--- src/rtl/hs_stream_gen_pkg.sv ---
// Shared types and constants for the stream generator and its checker.
// No logic; pure declarations.
// Not applicable: no flow control here.
package hs_gen_pkg;

    typedef enum logic [1:0] {
        IDLE = 2'd0,
        SEND = 2'd1,
        GAP  = 2'd2
    } state_t;

    localparam logic MODE_INC  = 1'b0;
    localparam logic MODE_LFSR = 1'b1;

    // Maximal-length Fibonacci taps: new bit = parity(cur & taps), shifted in at bit 0.
    localparam logic [7:0]  LFSR_TAPS_8  = 8'hB8;
    localparam logic [15:0] LFSR_TAPS_16 = 16'hD008;
    localparam logic [31:0] LFSR_TAPS_32 = 32'h8020_0003;
    localparam logic [63:0] LFSR_TAPS_64 = 64'hD800_0000_0000_0000;

    function automatic logic [63:0] lfsr_taps(input int width);
        logic [63:0] taps;
        case (width)
            8:       taps = 64'(LFSR_TAPS_8);
            16:      taps = 64'(LFSR_TAPS_16);
            32:      taps = 64'(LFSR_TAPS_32);
            64:      taps = LFSR_TAPS_64;
            default: taps = 64'(LFSR_TAPS_32);
        endcase
        return taps;
    endfunction

endpackage

--- src/rtl/hs_stream_gen_if.sv ---
// Command and downstream valid/ready bundle of the stream generator.
// Wires only; zero latency.
// Handshake semantics are owned by the endpoints.
interface hs_stream_gen_if #(
    parameter int WORD_WIDTH = 32,
    parameter int LEN_WIDTH  = 16,
    parameter int GAP_WIDTH  = 4
) ();
    logic                  cmd_valid;
    logic                  cmd_ready;
    logic [LEN_WIDTH-1:0]  cmd_len;
    logic [WORD_WIDTH-1:0] cmd_seed;
    logic                  cmd_mode;
    logic [GAP_WIDTH-1:0]  cmd_gap;

    logic                  down_valid;
    logic [WORD_WIDTH-1:0] down_data;
    logic                  down_last;
    logic                  down_ready;

    // Generator side.
    modport master (
        input  cmd_valid, cmd_len, cmd_seed, cmd_mode, cmd_gap, down_ready,
        output cmd_ready, down_valid, down_data, down_last
    );

    // Command producer / downstream consumer side.
    modport slave (
        output cmd_valid, cmd_len, cmd_seed, cmd_mode, cmd_gap, down_ready,
        input  cmd_ready, down_valid, down_data, down_last
    );
endinterface

--- src/rtl/hs_stream_gen_pattern.sv ---
// Next data word for the incrementing or LFSR pattern.
// Combinational, zero latency.
// No flow control; caller decides when to advance.
module hs_pattern_next
    import hs_gen_pkg::*;
#(
    parameter int W = 32
) (
    input  logic         mode,
    input  logic [W-1:0] cur,
    output logic [W-1:0] nxt
);
    localparam logic [W-1:0] TAPS = W'(lfsr_taps(W));

    always_comb begin
        if (mode == MODE_LFSR) begin
            nxt = {cur[W-2:0], ^(cur & TAPS)};
        end else begin
            nxt = cur + W'(1);
        end
    end
endmodule

--- src/rtl/hs_stream_gen.sv ---
// Command-driven packet source on a valid/ready link (inc or LFSR data, optional gaps).
// First word valid one cycle after command accept; done_pulse one cycle after last beat.
// Holds data/last/valid stable under down_ready low; refuses commands while busy.
module hs_stream_gen
    import hs_gen_pkg::*;
#(
    parameter int WORD_WIDTH = 32,
    parameter int LEN_WIDTH  = 16,
    parameter int GAP_WIDTH  = 4
) (
    input  logic           clk,
    input  logic           rst_n,
    hs_stream_gen_if.master bus,
    output logic           busy,
    output logic           done_pulse
);
    state_t                state_q, state_d;
    logic [LEN_WIDTH-1:0]  remaining_q, remaining_d;
    logic [WORD_WIDTH-1:0] cur_q, cur_d, cur_nxt, seed_fix;
    logic                  mode_q, mode_d;
    logic [GAP_WIDTH-1:0]  gap_q, gap_d, gap_cnt_q, gap_cnt_d;
    logic                  done_d, last_d;
    logic                  valid_q, last_q, busy_q, done_q;
    logic                  accept, beat;

    assign bus.cmd_ready  = (state_q == IDLE);
    assign bus.down_valid = valid_q;
    assign bus.down_last  = last_q;
    assign bus.down_data  = cur_q;
    assign busy           = busy_q;
    assign done_pulse     = done_q;

    assign accept = bus.cmd_valid && bus.cmd_ready;
    assign beat   = valid_q && bus.down_ready;

    // An all-zero LFSR state never leaves zero.
    assign seed_fix = (bus.cmd_mode == MODE_LFSR && bus.cmd_seed == '0)
                      ? WORD_WIDTH'(1) : bus.cmd_seed;

    hs_pattern_next #(.W(WORD_WIDTH)) u_next (
        .mode (mode_q),
        .cur  (cur_q),
        .nxt  (cur_nxt)
    );

    always_comb begin
        state_d     = state_q;
        remaining_d = remaining_q;
        cur_d       = cur_q;
        mode_d      = mode_q;
        gap_d       = gap_q;
        gap_cnt_d   = gap_cnt_q;
        done_d      = 1'b0;
        case (state_q)
            IDLE: begin
                if (accept) begin
                    remaining_d = bus.cmd_len;
                    cur_d       = seed_fix;
                    mode_d      = bus.cmd_mode;
                    gap_d       = bus.cmd_gap;
                    if (bus.cmd_len == '0) begin
                        done_d = 1'b1;
                    end else begin
                        state_d = SEND;
                    end
                end
            end
            SEND: begin
                if (beat) begin
                    remaining_d = remaining_q - LEN_WIDTH'(1);
                    cur_d       = cur_nxt;
                    if (remaining_q == LEN_WIDTH'(1)) begin
                        state_d = IDLE;
                        done_d  = 1'b1;
                    end else if (gap_q != '0) begin
                        state_d   = GAP;
                        gap_cnt_d = gap_q;
                    end
                end
            end
            GAP: begin
                gap_cnt_d = gap_cnt_q - GAP_WIDTH'(1);
                if (gap_cnt_q <= GAP_WIDTH'(1)) begin
                    state_d = SEND;
                end
            end
            default: state_d = IDLE;
        endcase
        last_d = (state_d == SEND) && (remaining_d == LEN_WIDTH'(1));
    end

    always_ff @(posedge clk) begin
        if (!rst_n) begin
            state_q     <= IDLE;
            remaining_q <= '0;
            cur_q       <= '0;
            mode_q      <= MODE_INC;
            gap_q       <= '0;
            gap_cnt_q   <= '0;
            valid_q     <= 1'b0;
            last_q      <= 1'b0;
            busy_q      <= 1'b0;
            done_q      <= 1'b0;
        end else begin
            state_q     <= state_d;
            remaining_q <= remaining_d;
            cur_q       <= cur_d;
            mode_q      <= mode_d;
            gap_q       <= gap_d;
            gap_cnt_q   <= gap_cnt_d;
            valid_q     <= (state_d == SEND);
            last_q      <= last_d;
            busy_q      <= (state_d != IDLE);
            done_q      <= done_d;
        end
    end
endmodule
--- src/flat_wrapper.sv ---
// flat-port wrapper written by rule: the top's interface ports become plain ports
module hs_stream_gen_flat import hs_gen_pkg::*;
#(
    parameter int WORD_WIDTH = 32,
    parameter int LEN_WIDTH  = 16,
    parameter int GAP_WIDTH  = 4
)
  (clk, rst_n, busy, done_pulse, bus_cmd_valid, bus_cmd_len, bus_cmd_seed, bus_cmd_mode, bus_cmd_gap, bus_down_ready, bus_cmd_ready, bus_down_valid, bus_down_data, bus_down_last);
  hs_stream_gen_if #(.WORD_WIDTH(WORD_WIDTH), .LEN_WIDTH(LEN_WIDTH), .GAP_WIDTH(GAP_WIDTH)) bus_i ();
  input  logic clk;
  input  logic rst_n;
  output logic busy;
  output logic done_pulse;
  input wire logic [$bits(bus_i.cmd_valid)-1:0] bus_cmd_valid;
  input wire logic [$bits(bus_i.cmd_len)-1:0] bus_cmd_len;
  input wire logic [$bits(bus_i.cmd_seed)-1:0] bus_cmd_seed;
  input wire logic [$bits(bus_i.cmd_mode)-1:0] bus_cmd_mode;
  input wire logic [$bits(bus_i.cmd_gap)-1:0] bus_cmd_gap;
  input wire logic [$bits(bus_i.down_ready)-1:0] bus_down_ready;
  output wire logic [$bits(bus_i.cmd_ready)-1:0] bus_cmd_ready;
  output wire logic [$bits(bus_i.down_valid)-1:0] bus_down_valid;
  output wire logic [$bits(bus_i.down_data)-1:0] bus_down_data;
  output wire logic [$bits(bus_i.down_last)-1:0] bus_down_last;
  assign bus_i.cmd_valid = bus_cmd_valid;
  assign bus_i.cmd_len = bus_cmd_len;
  assign bus_i.cmd_seed = bus_cmd_seed;
  assign bus_i.cmd_mode = bus_cmd_mode;
  assign bus_i.cmd_gap = bus_cmd_gap;
  assign bus_i.down_ready = bus_down_ready;
  assign bus_cmd_ready = bus_i.cmd_ready;
  assign bus_down_valid = bus_i.down_valid;
  assign bus_down_data = bus_i.down_data;
  assign bus_down_last = bus_i.down_last;
  hs_stream_gen #(.WORD_WIDTH(WORD_WIDTH), .LEN_WIDTH(LEN_WIDTH), .GAP_WIDTH(GAP_WIDTH)) u_core (.clk(clk), .rst_n(rst_n), .bus(bus_i), .busy(busy), .done_pulse(done_pulse));
endmodule
--- config.mk ---
export PLATFORM = asap7
export DESIGN_NAME = hs_stream_gen_flat
export DESIGN_NICKNAME = d
export VERILOG_FILES = /design/src/rtl/hs_stream_gen_pkg.sv /design/src/rtl/hs_stream_gen_if.sv /design/src/rtl/hs_stream_gen_pattern.sv /design/src/rtl/hs_stream_gen.sv /design/src/flat_wrapper.sv
export SDC_FILE = /design/constraint.sdc
export NUM_CORES = 1
export LEC_CHECK = 0
export BUFFER_PORTS_ARGS = -buffer_cell BUFx4_ASAP7_75t_R
export CORE_MARGIN = 1
export CORE_UTILIZATION = 45
export CORNER = TC
export DETAILED_ROUTE_END_ITERATION = 7
export HOLD_SLACK_MARGIN = 8.0
export PLACE_DENSITY = 0.67
export SLEW_MARGIN = 25
export SYNTH_ARGS = -nofsm -noshare
export SYNTH_HDL_FRONTEND = slang
export SYNTH_HIERARCHICAL = 1
export SYNTH_MINIMUM_KEEP_SIZE = 0
export SYNTH_SLANG_ARGS = --single-unit
--- constraint.sdc ---
# times in ps, capacitances in fF
create_clock -name clk -period 480 [get_ports clk]
set_input_delay 144 -clock clk [delete_from_list [all_inputs] [get_ports clk]]
set_output_delay 144 -clock clk [all_outputs]
set_load 2 [all_outputs]
==> results of run 1 <==
## routing by layer
| metal | vias up | GRT usage | share of wire |
|---|---|---|---|
| M2 | 3457 | 0.216 | 0.38 |
| M7 | - | 0 | 0 |
| M4 | 70 | 0.0287 | 0.094 |
| M5 | 0 | 0.0339 | 0.036 |
| M3 | 396 | 0.197 | 0.49 |
| M6 | 0 | 0 | 0 |
| M1 | 2516 | - | - |
## layout make-up
type                       instances  share of cell area
timing repair buffer             101               0.118
inverter                          69              0.0356
clock buffer                      13              0.0180
tap                               96              0.0324
multi-input combinational        475               0.585
sequential                        62               0.209
clock inverter                     2             0.00169
## per-stage QoR
stage           util  std cells  power, mW  hold WS, ps  setup WS [ps]
2_1_floorplan      -        660      0.444         67.6           85.2
3_3_place_gp   0.503        803      0.492         70.8           53.3
3_5_place_dp   0.503        803      0.495         71.2           51.1
4_1_cts        0.513        818      0.610         72.1           43.1
5_1_grt        0.513        818      0.630         73.2           32.8
6_report       0.513        818      0.609         71.4           44.4
## power breakdown
group          internal [mW]  leakage, nW  total, mW  switching (mW)
sequential             0.185         14.0      0.207          0.0211
combinational          0.137         57.8      0.285           0.148
clock                 0.0602         2.11      0.118          0.0581
## synthesized netlist by cell type (all sizes together) (8+ instances only)
cell type,number
INV,69
NAND2,65
DFFHQN,62
AO21,58
AND3,57
AND4,54
BUF,54
OA211,43
AND2,37
NOR2,24
OA21,18
AND5,16
AOI21,16
AO221,8
## sequential cells by signal, summed over array words and instances (netlist names)
register / cells
u_core/bus.down_data: 32
u_core/bus.down_last: 1
u_core/busy: 1
u_core/done_pulse: 1
u_core/gap_cnt_q: 4
u_core/gap_q: 4
u_core/mode_q: 1
u_core/remaining_q: 16
u_core/state_q: 2
## worst min path at each step
stage / startpoint / endpoint
after floorplan: u_core/gap_cnt_q[2] / u_core/gap_cnt_q[2]
after global placement: u_core/gap_cnt_q[2] / u_core/gap_cnt_q[2]
after detailed placement: u_core/gap_cnt_q[2] / u_core/gap_cnt_q[2]
after CTS: u_core/gap_cnt_q[2] / u_core/gap_cnt_q[2]
after global routing: u_core/gap_cnt_q[2] / u_core/gap_cnt_q[2]
final: u_core/gap_q[0] / u_core/gap_cnt_q[0]
## worst max-delay path, stage by stage (launching register included)
cell      delay [ps]
DFFHQNx1          92
INVx5             39
BUFx3             47
BUFx4             41
## cells by family (layout without fill, tap and decap cells)
logic type / Yosys count / in the layout / synth area share
AOI/OAI and AO/OA: 180 / 180 / 0.275
DFF: 62 / 62 / 0.236
xor gates and xnor gates: 12 / 12 / 0.0257
and+or+nand+nor: 283 / 283 / 0.360
buffers and inverters: 123 / 185 / 0.103
## layout by cell type (no fill, tap or decap), types with 4 or more instances in the layout
cell,netlist,routed
AND2x2,37,37
AND3x1,57,57
AND4x1,42,42
AND4x2,12,12
AND5x1,13,13
AO21x1,58,58
AO221x1,6,6
AO32x1,7,7
AOI211x1,7,7
AOI21x1,16,16
AOI221x1,4,4
BUFx3,2,7
BUFx4,2,102
DFFHQNx1,62,62
INVx1,68,68
NAND2x1,65,65
NAND3x1,5,5
NOR2x1,24,24
OA211x2,43,43
OA21x2,18,18
OA31x2,5,5
OAI21x1,4,4
OR3x1,6,6
OR4x1,7,7
OR5x1,6,6
XNOR2x2,7,7
==> metrics.txt, run 1 <==
post-synth top area share 0.236; Pre-antenna DRT Iters 4; Worst-path clk slew 21 ps; Hold Path Stages 2; Final ANT Viol Nets 0; CTS tree done; Nets 775; antenna cells 0; worst slew pin tran 219 ps; Required @ worst endpoint 336 ps; Post-Syn Instances 660; flop2flop setup slack 89 ps; Worst VDD drop 2.03 mV; drt total wl 1.84 mm; reg-to-reg endpoint u_core/bus.down_data[24]; Die X-Extent 15.0 µm; initial DRC count 166; later-pin clock latency in the skew report 64 ps; syn nets 717; clock buffer count from CTS 9; Max Buffers Root-to-Sink 2; Synth-to-Final Area Change 13.0%; multi-input combinational cell area 50.6 µm²; Distinct cells, synth 44; hpwl dp 1.34 mm; GR Overflow Total 0; Yosys reg bits 62; gpl congestion 0.562; Worst slew margin 0.315; HP Class flip-flop to flip-flop; Vias/cell 7.87; Sink Count 62; post-cts repair resize count 0; share of layout cells above drive strength 1 0.350; DIE AREA 226 µm²; DRT M2 WL 695 µm; Starting Density 0.454; DR WL/cell 2.25 µm; Worst Skew 4.91 ps; Post-DP Area 84.8 µm²; post-CTS setup buffer count 0; post-route setup TNS 0 ps; cell area after synthesis 76.6 µm²; crit path capture bus_down_valid; sequential area share after synthesis 0.236; drt drc 0; largest area contributor in the synthesized netlist DFFHQNx1; Mean Syn Cell Area 0.116 µm²; origin of the critical flop-to-flop path u_core/bus.down_data[4]; Power Density 7040 nW/µm²; vias in the first global route 5960; crit share post-route 0.907; # port buffers 93; Row Count 48; leakage 73.9 nW; min cycle time layout 436 ps; io pins 94; warnings from Yosys 34; crit path DAT 292 ps; M4 wire length 172 µm; RSZ-0062 raised after global routing false; CP Launch Type flip-flop; Slew Limit Fails 0; Core Region 169 µm²; worst setup path class flip-flop to output port; FMAX 2.30 GHz; Top FF cell, synth DFFHQNx1; worst reg-to-reg path cell count 8; Synth area leaders DFFHQNx1, NAND2x1, AO21x1; final instance area 86.5 µm²; CTS H-tree lvls 3; clock root buffer BUFx4; Filler cells 931; Async S/R FF share, synth 0; M3 WL 903 µm; final setup violation count 0; die height 15.0 µm; Total GRT Usage 0.0978; critical path startpoint u_core/state_q[0]; global-route wire length before repair 2.90 mm; largest net degree at the start of global routing 65; Max Cap Viol 0; hold buffers post-CTS 0; critical path fanouts, max 25; status completed; final hold violations 0; Critical Path Sink Type output port; FF+latch area 18.1 µm²; Via Count 6439
Power figures use the tool's default switching activity.
==> inputs of run 2 (changes only) <==
--- a/config.mk
+++ b/config.mk
@@ -5,7 +5,7 @@
 export SDC_FILE = /design/constraint.sdc
 export NUM_CORES = 1
 export LEC_CHECK = 0
-export BUFFER_PORTS_ARGS = -buffer_cell BUFx4_ASAP7_75t_R
+export BUFFER_PORTS_ARGS = -buffer_cell BUFx3_ASAP7_75t_R
 export CORE_MARGIN = 1
 export CORE_UTILIZATION = 45
 export CORNER = TC
==> run 2 against run 1 <==
Net effect: critical path depth decreased by 1; register-to-register slack about the same; clock-buffer cell count increased by 1; sequential power about the same; final cell count decreased by 0.37%; core utilization decreased by 0.94 points; sequential share of layout area increased by 0.39 points; combinational power decreased by 2%; critical path type unchanged; largest power group unchanged.
==> metrics.txt, run 2 (synthesis results as in run 1) <==
RSZ-0062 raised after global routing false; final hold violations 0; Slew Limit Fails 0; largest net degree at the start of global routing 65; worst slew pin tran 225 ps; crit share post-route 0.833; Largest register FFs 32; CTS H-tree lvls 3; clock buffer count from CTS 9; CTS tree done; crit path DAT 256 ps; clock root buffer BUFx4; M4 wire length 171 µm; io pins 94; DIE AREA 226 µm²; Vias/cell 7.92; status completed; Worst-path clk slew 20 ps; post-CTS setup buffer count 0; Max Buffers Root-to-Sink 2; post-cts repair resize count 0; Via Count 6454; drt total wl 1.83 mm; Filler cells 920; CP Launch Type flip-flop; Worst Skew 4.44 ps; clock group share of total power 0.190; M3 WL 879 µm; worst reg-to-reg path cell count 6; Comb power frac 0.464; share of layout cells above drive strength 1 0.348; Final Non-Filler Cells 815; Total GRT Usage 0.0979; total power 0.599 mW; net switching power figure 0.224 mW; gpl congestion 0.562; drt drc 0; Row Count 48; Die X-Extent 15.0 µm; leakage 71.8 nW; Core Region 169 µm²; GR Overflow Total 0; Max Cap Viol 0; DR WL/cell 2.24 µm; post-route setup TNS 0 ps; Net Sw Frac 0.374; later-pin clock latency in the skew report 63 ps; global-route wire length before repair 2.91 mm; hpwl dp 1.32 mm; most common cell after layout, fill and taps aside BUFx3; Worst VDD drop 1.70 mV; internal power 0.375 mW; critical path startpoint u_core/state_q[0]; HP Class flip-flop to flip-flop; FMAX 2.50 GHz; Sink Count 62; Final Util 0.503; Required @ worst endpoint 336 ps; FF+latch area 18.1 µm²; die height 15.0 µm; Worst slew margin 0.297; HP Start u_core/gap_q[0]; critical path fanouts, max 44; antenna cells 0; Starting Density 0.454; DRT M2 WL 697 µm; multi-input combinational cell area 50.6 µm²; commonest cells after routing, fill and taps aside BUFx3, INVx1, NAND2x1; worst setup path class flip-flop to output port; vias in the first global route 6114; Post-DP Area 83.3 µm²; placed insts 801; Nets 773; sequential share of power 0.346; final setup violation count 0; origin of the critical flop-to-flop path u_core/state_q[0]; Power Density 7050 nW/µm²; # port buffers 93; Hold Path Stages 2; final instance area 84.9 µm²; initial DRC count 170; Final ANT Viol Nets 0; Critical Path Sink Type output port; Synth-to-Final Area Change 10.9%; Pre-antenna DRT Iters 4; hold buffers post-CTS 0; min cycle time layout 400 ps
-- run 2: cell count changes in the layout (fill, tap and decap cells not counted), sizes merged --
cell	change
BUF	-1
INV	-2
-- run 2: final timing paths --
path                     endpoint  slack, ps
max                bus_down_valid         80
min           u_core/gap_cnt_q[0]         72
max reg2reg  u_core/bus.down_last         90
min reg2reg   u_core/gap_cnt_q[0]         72
-- run 2: power groups by stage --
stage	clock network (mW)	logic (mW)	registers, mW
finish	0.114	0.278	0.207
CTS	0.115	0.277	0.207
detailed placement	0	0.276	0.213
floorplan	0	0.237	0.207
global route	0.120	0.291	0.208
global placement	0	0.274	0.213
-- run 2: stage by stage --
| step | hold WS [ps] | setup slack [ps] |
|---|---|---|
| 5_1_grt | 74.0 | 70.3 |
| 6_report | 71.8 | 80.1 |
| 2_1_floorplan | 67.6 | 85.2 |
| 3_3_place_gp | 70.4 | 83.6 |
| 3_5_place_dp | 70.8 | 80.6 |
| 4_1_cts | 71.6 | 83.6 |
-- run 2: area by class of cell --
| type | instances | share of cell area |
|---|---|---|
| flip-flops and latches | 62 | 0.213 |
| clock buffers | 14 | 0.0187 |
| well taps | 96 | 0.0330 |
| repair buffers | 99 | 0.103 |
| multi-input cells | 475 | 0.596 |
| inverters | 69 | 0.0362 |
-- run 2: layer usage --
metal,GRT usage,share of wire,vias to the layer above
M7,0,0,-
M6,0,0,0
M5,0.0346,0.042,0
M4,0.0249,0.094,80
M3,0.198,0.48,418
M2,0.218,0.38,3446
M1,-,-,2510
-- run 2: critical path: stages, from the launching register on --
cell and delay [ps]:
DFFHQNx1 96, INVx5 50, BUFx3 38
==> inputs of run 3 (changes only) <==
==> constraint.sdc (replaced) <==
# times in ps, capacitances in fF
create_clock -name clk -period 400 [get_ports clk]
set_input_delay 120 -clock clk [delete_from_list [all_inputs] [get_ports clk]]
set_output_delay 120 -clock clk [all_outputs]
set_load 2 [all_outputs]
==> run 3 against run 2 <==
Net effect: register-to-register slack lost 66 ps; first-iteration DRC count shrank 23%; setup slack lost 56 ps; clock power grew 35%; largest cell class unchanged; sequential power grew 19%; highest routed layer unchanged; via count grew 1.7%; clock skew is essentially flat.
==> metrics.txt, run 3 (synthesis results as in run 1) <==
Critical Path Sink Type flip-flop; Final ANT Viol Nets 0; total power 0.746 mW; hpwl dp 1.36 mm; die height 15.0 µm; share of layout cells above drive strength 1 0.364; later-pin clock latency in the skew report 63 ps; Worst Skew 4.46 ps; Filler cells 960; status completed; Worst VDD drop 1.86 mV; Sink Count 62; commonest cells after routing, fill and taps aside BUFx3, INVx1, NAND2x1; FMAX 2.66 GHz; CP max stage delay 78 ps; CP max stage cell AND4x2; DIE AREA 226 µm²; DR WL/cell 2.21 µm; M3 WL 891 µm; crit share post-route 0.940; critical path fanouts, max 13; DRT M2 WL 713 µm; drt total wl 1.84 mm; most common cell after layout, fill and taps aside BUFx3; final hold violations 0; # port buffers 93; clock buffer count from CTS 9; Total GRT Usage 0.0984; vias in the first global route 6076; final setup violation count 0; hold buffers post-CTS 0; GR Overflow Total 0; RSZ-0062 raised after global routing false; Synth-to-Final Area Change 13.1%; global-route wire length before repair 2.91 mm; worst setup path class flip-flop to flip-flop; Worst slew margin 0.407; Row Count 48; CTS H-tree lvls 3; M4 wire length 167 µm; cell mode on critical path AND3x1; worst path cell trace INVx1 -> AND3x1 -> AND4x2 -> AND5x1 -> OR3x1 -> AND3x1 -> AO21x1 -> OA211x2; multi-input combinational cell area 50.6 µm²; antenna cells 0; Worst-path clk slew 22 ps; Slew Limit Fails 0; Power Density 8620 nW/µm²; HP Class flip-flop to flip-flop; Starting Density 0.454; Nets 789; CTS tree done; crit path DAT 426 ps; min cycle time layout 376 ps; initial DRC count 131; Die X-Extent 15.0 µm; Required @ worst endpoint 450 ps; Pre-antenna DRT Iters 4; FF+latch area 18.1 µm²; clock root buffer BUFx4; Max Cap Viol 0; max layer used M5; post-cts repair resize count 0; Vias/cell 7.88; gpl congestion 0.572; io pins 94; Max Buffers Root-to-Sink 2; worst slew pin tran 190 ps; post-CTS setup buffer count 0; largest net degree at the start of global routing 65; CP Launch Type flip-flop; Via Count 6565; Core Region 169 µm²; leakage 74.2 nW; post-route setup TNS 0 ps; drt drc 0; Largest register FFs 32
-- run 3: critical path: cells and delay by family, from the launching register on --
kind / cells / cell delay (ps)
simple gates: 5 / 230
buf+inv: 1 / 28
compound gates: 2 / 41
flops: 1 / 57
-- run 3: metrics by stage --
| stage | area (µm²) | utilization | std cells | hold WS, ps | worst slack (ps) |
|---|---|---|---|---|---|
| 2_1_floorplan | 76.6 | - | 660 | 67.6 | 29.2 |
| 4_1_cts | 86.6 | 0.513 | 833 | 70.8 | 26.9 |
| 3_5_place_dp | 84.7 | 0.502 | 817 | 71.3 | 25.7 |
| 5_1_grt | 86.6 | 0.513 | 833 | 71.8 | 16.9 |
| 3_3_place_gp | 84.7 | 0.502 | 817 | 70.7 | 28.0 |
| 6_report | 86.6 | 0.513 | 833 | 70.5 | 24.0 |
-- run 3: power by group --
group	internal [mW]	leakage, nW	total [mW]	switching, mW
combinational	0.164	57.9	0.345	0.181
sequential	0.222	14.0	0.247	0.0244
clock	0.0840	2.41	0.154	0.0703
total	0.471	74.2	0.746	0.275
-- run 3: final cells by class --
class,count,area share
multi-input combinational,475,0.584
sequential,62,0.209
timing repair buffer,115,0.117
inverter,69,0.0355
tap,96,0.0323
clock buffer,15,0.0212
clock inverter,1,0.000842
-- run 3: worst paths after layout --
path	startpoint	endpoint	slack, ps	cells past startpoint
worst min-delay path	u_core/gap_q[0]	u_core/gap_cnt_q[0]	71	2
worst max register to register	u_core/bus.down_data[5]	u_core/bus.down_data[24]	24	8
worst max-delay path	u_core/bus.down_data[5]	u_core/bus.down_data[24]	24	8
worst min register to register	u_core/gap_q[0]	u_core/gap_cnt_q[0]	71	2
-- run 3: per-layer routing --
layer | vias to the layer above | track usage
M1 | 2543 | -
M2 | 3528 | 0.223
M3 | 426 | 0.197
M4 | 68 | 0.0264
M5 | 0 | 0.0324
M6 | 0 | 0
M7 | - | 0
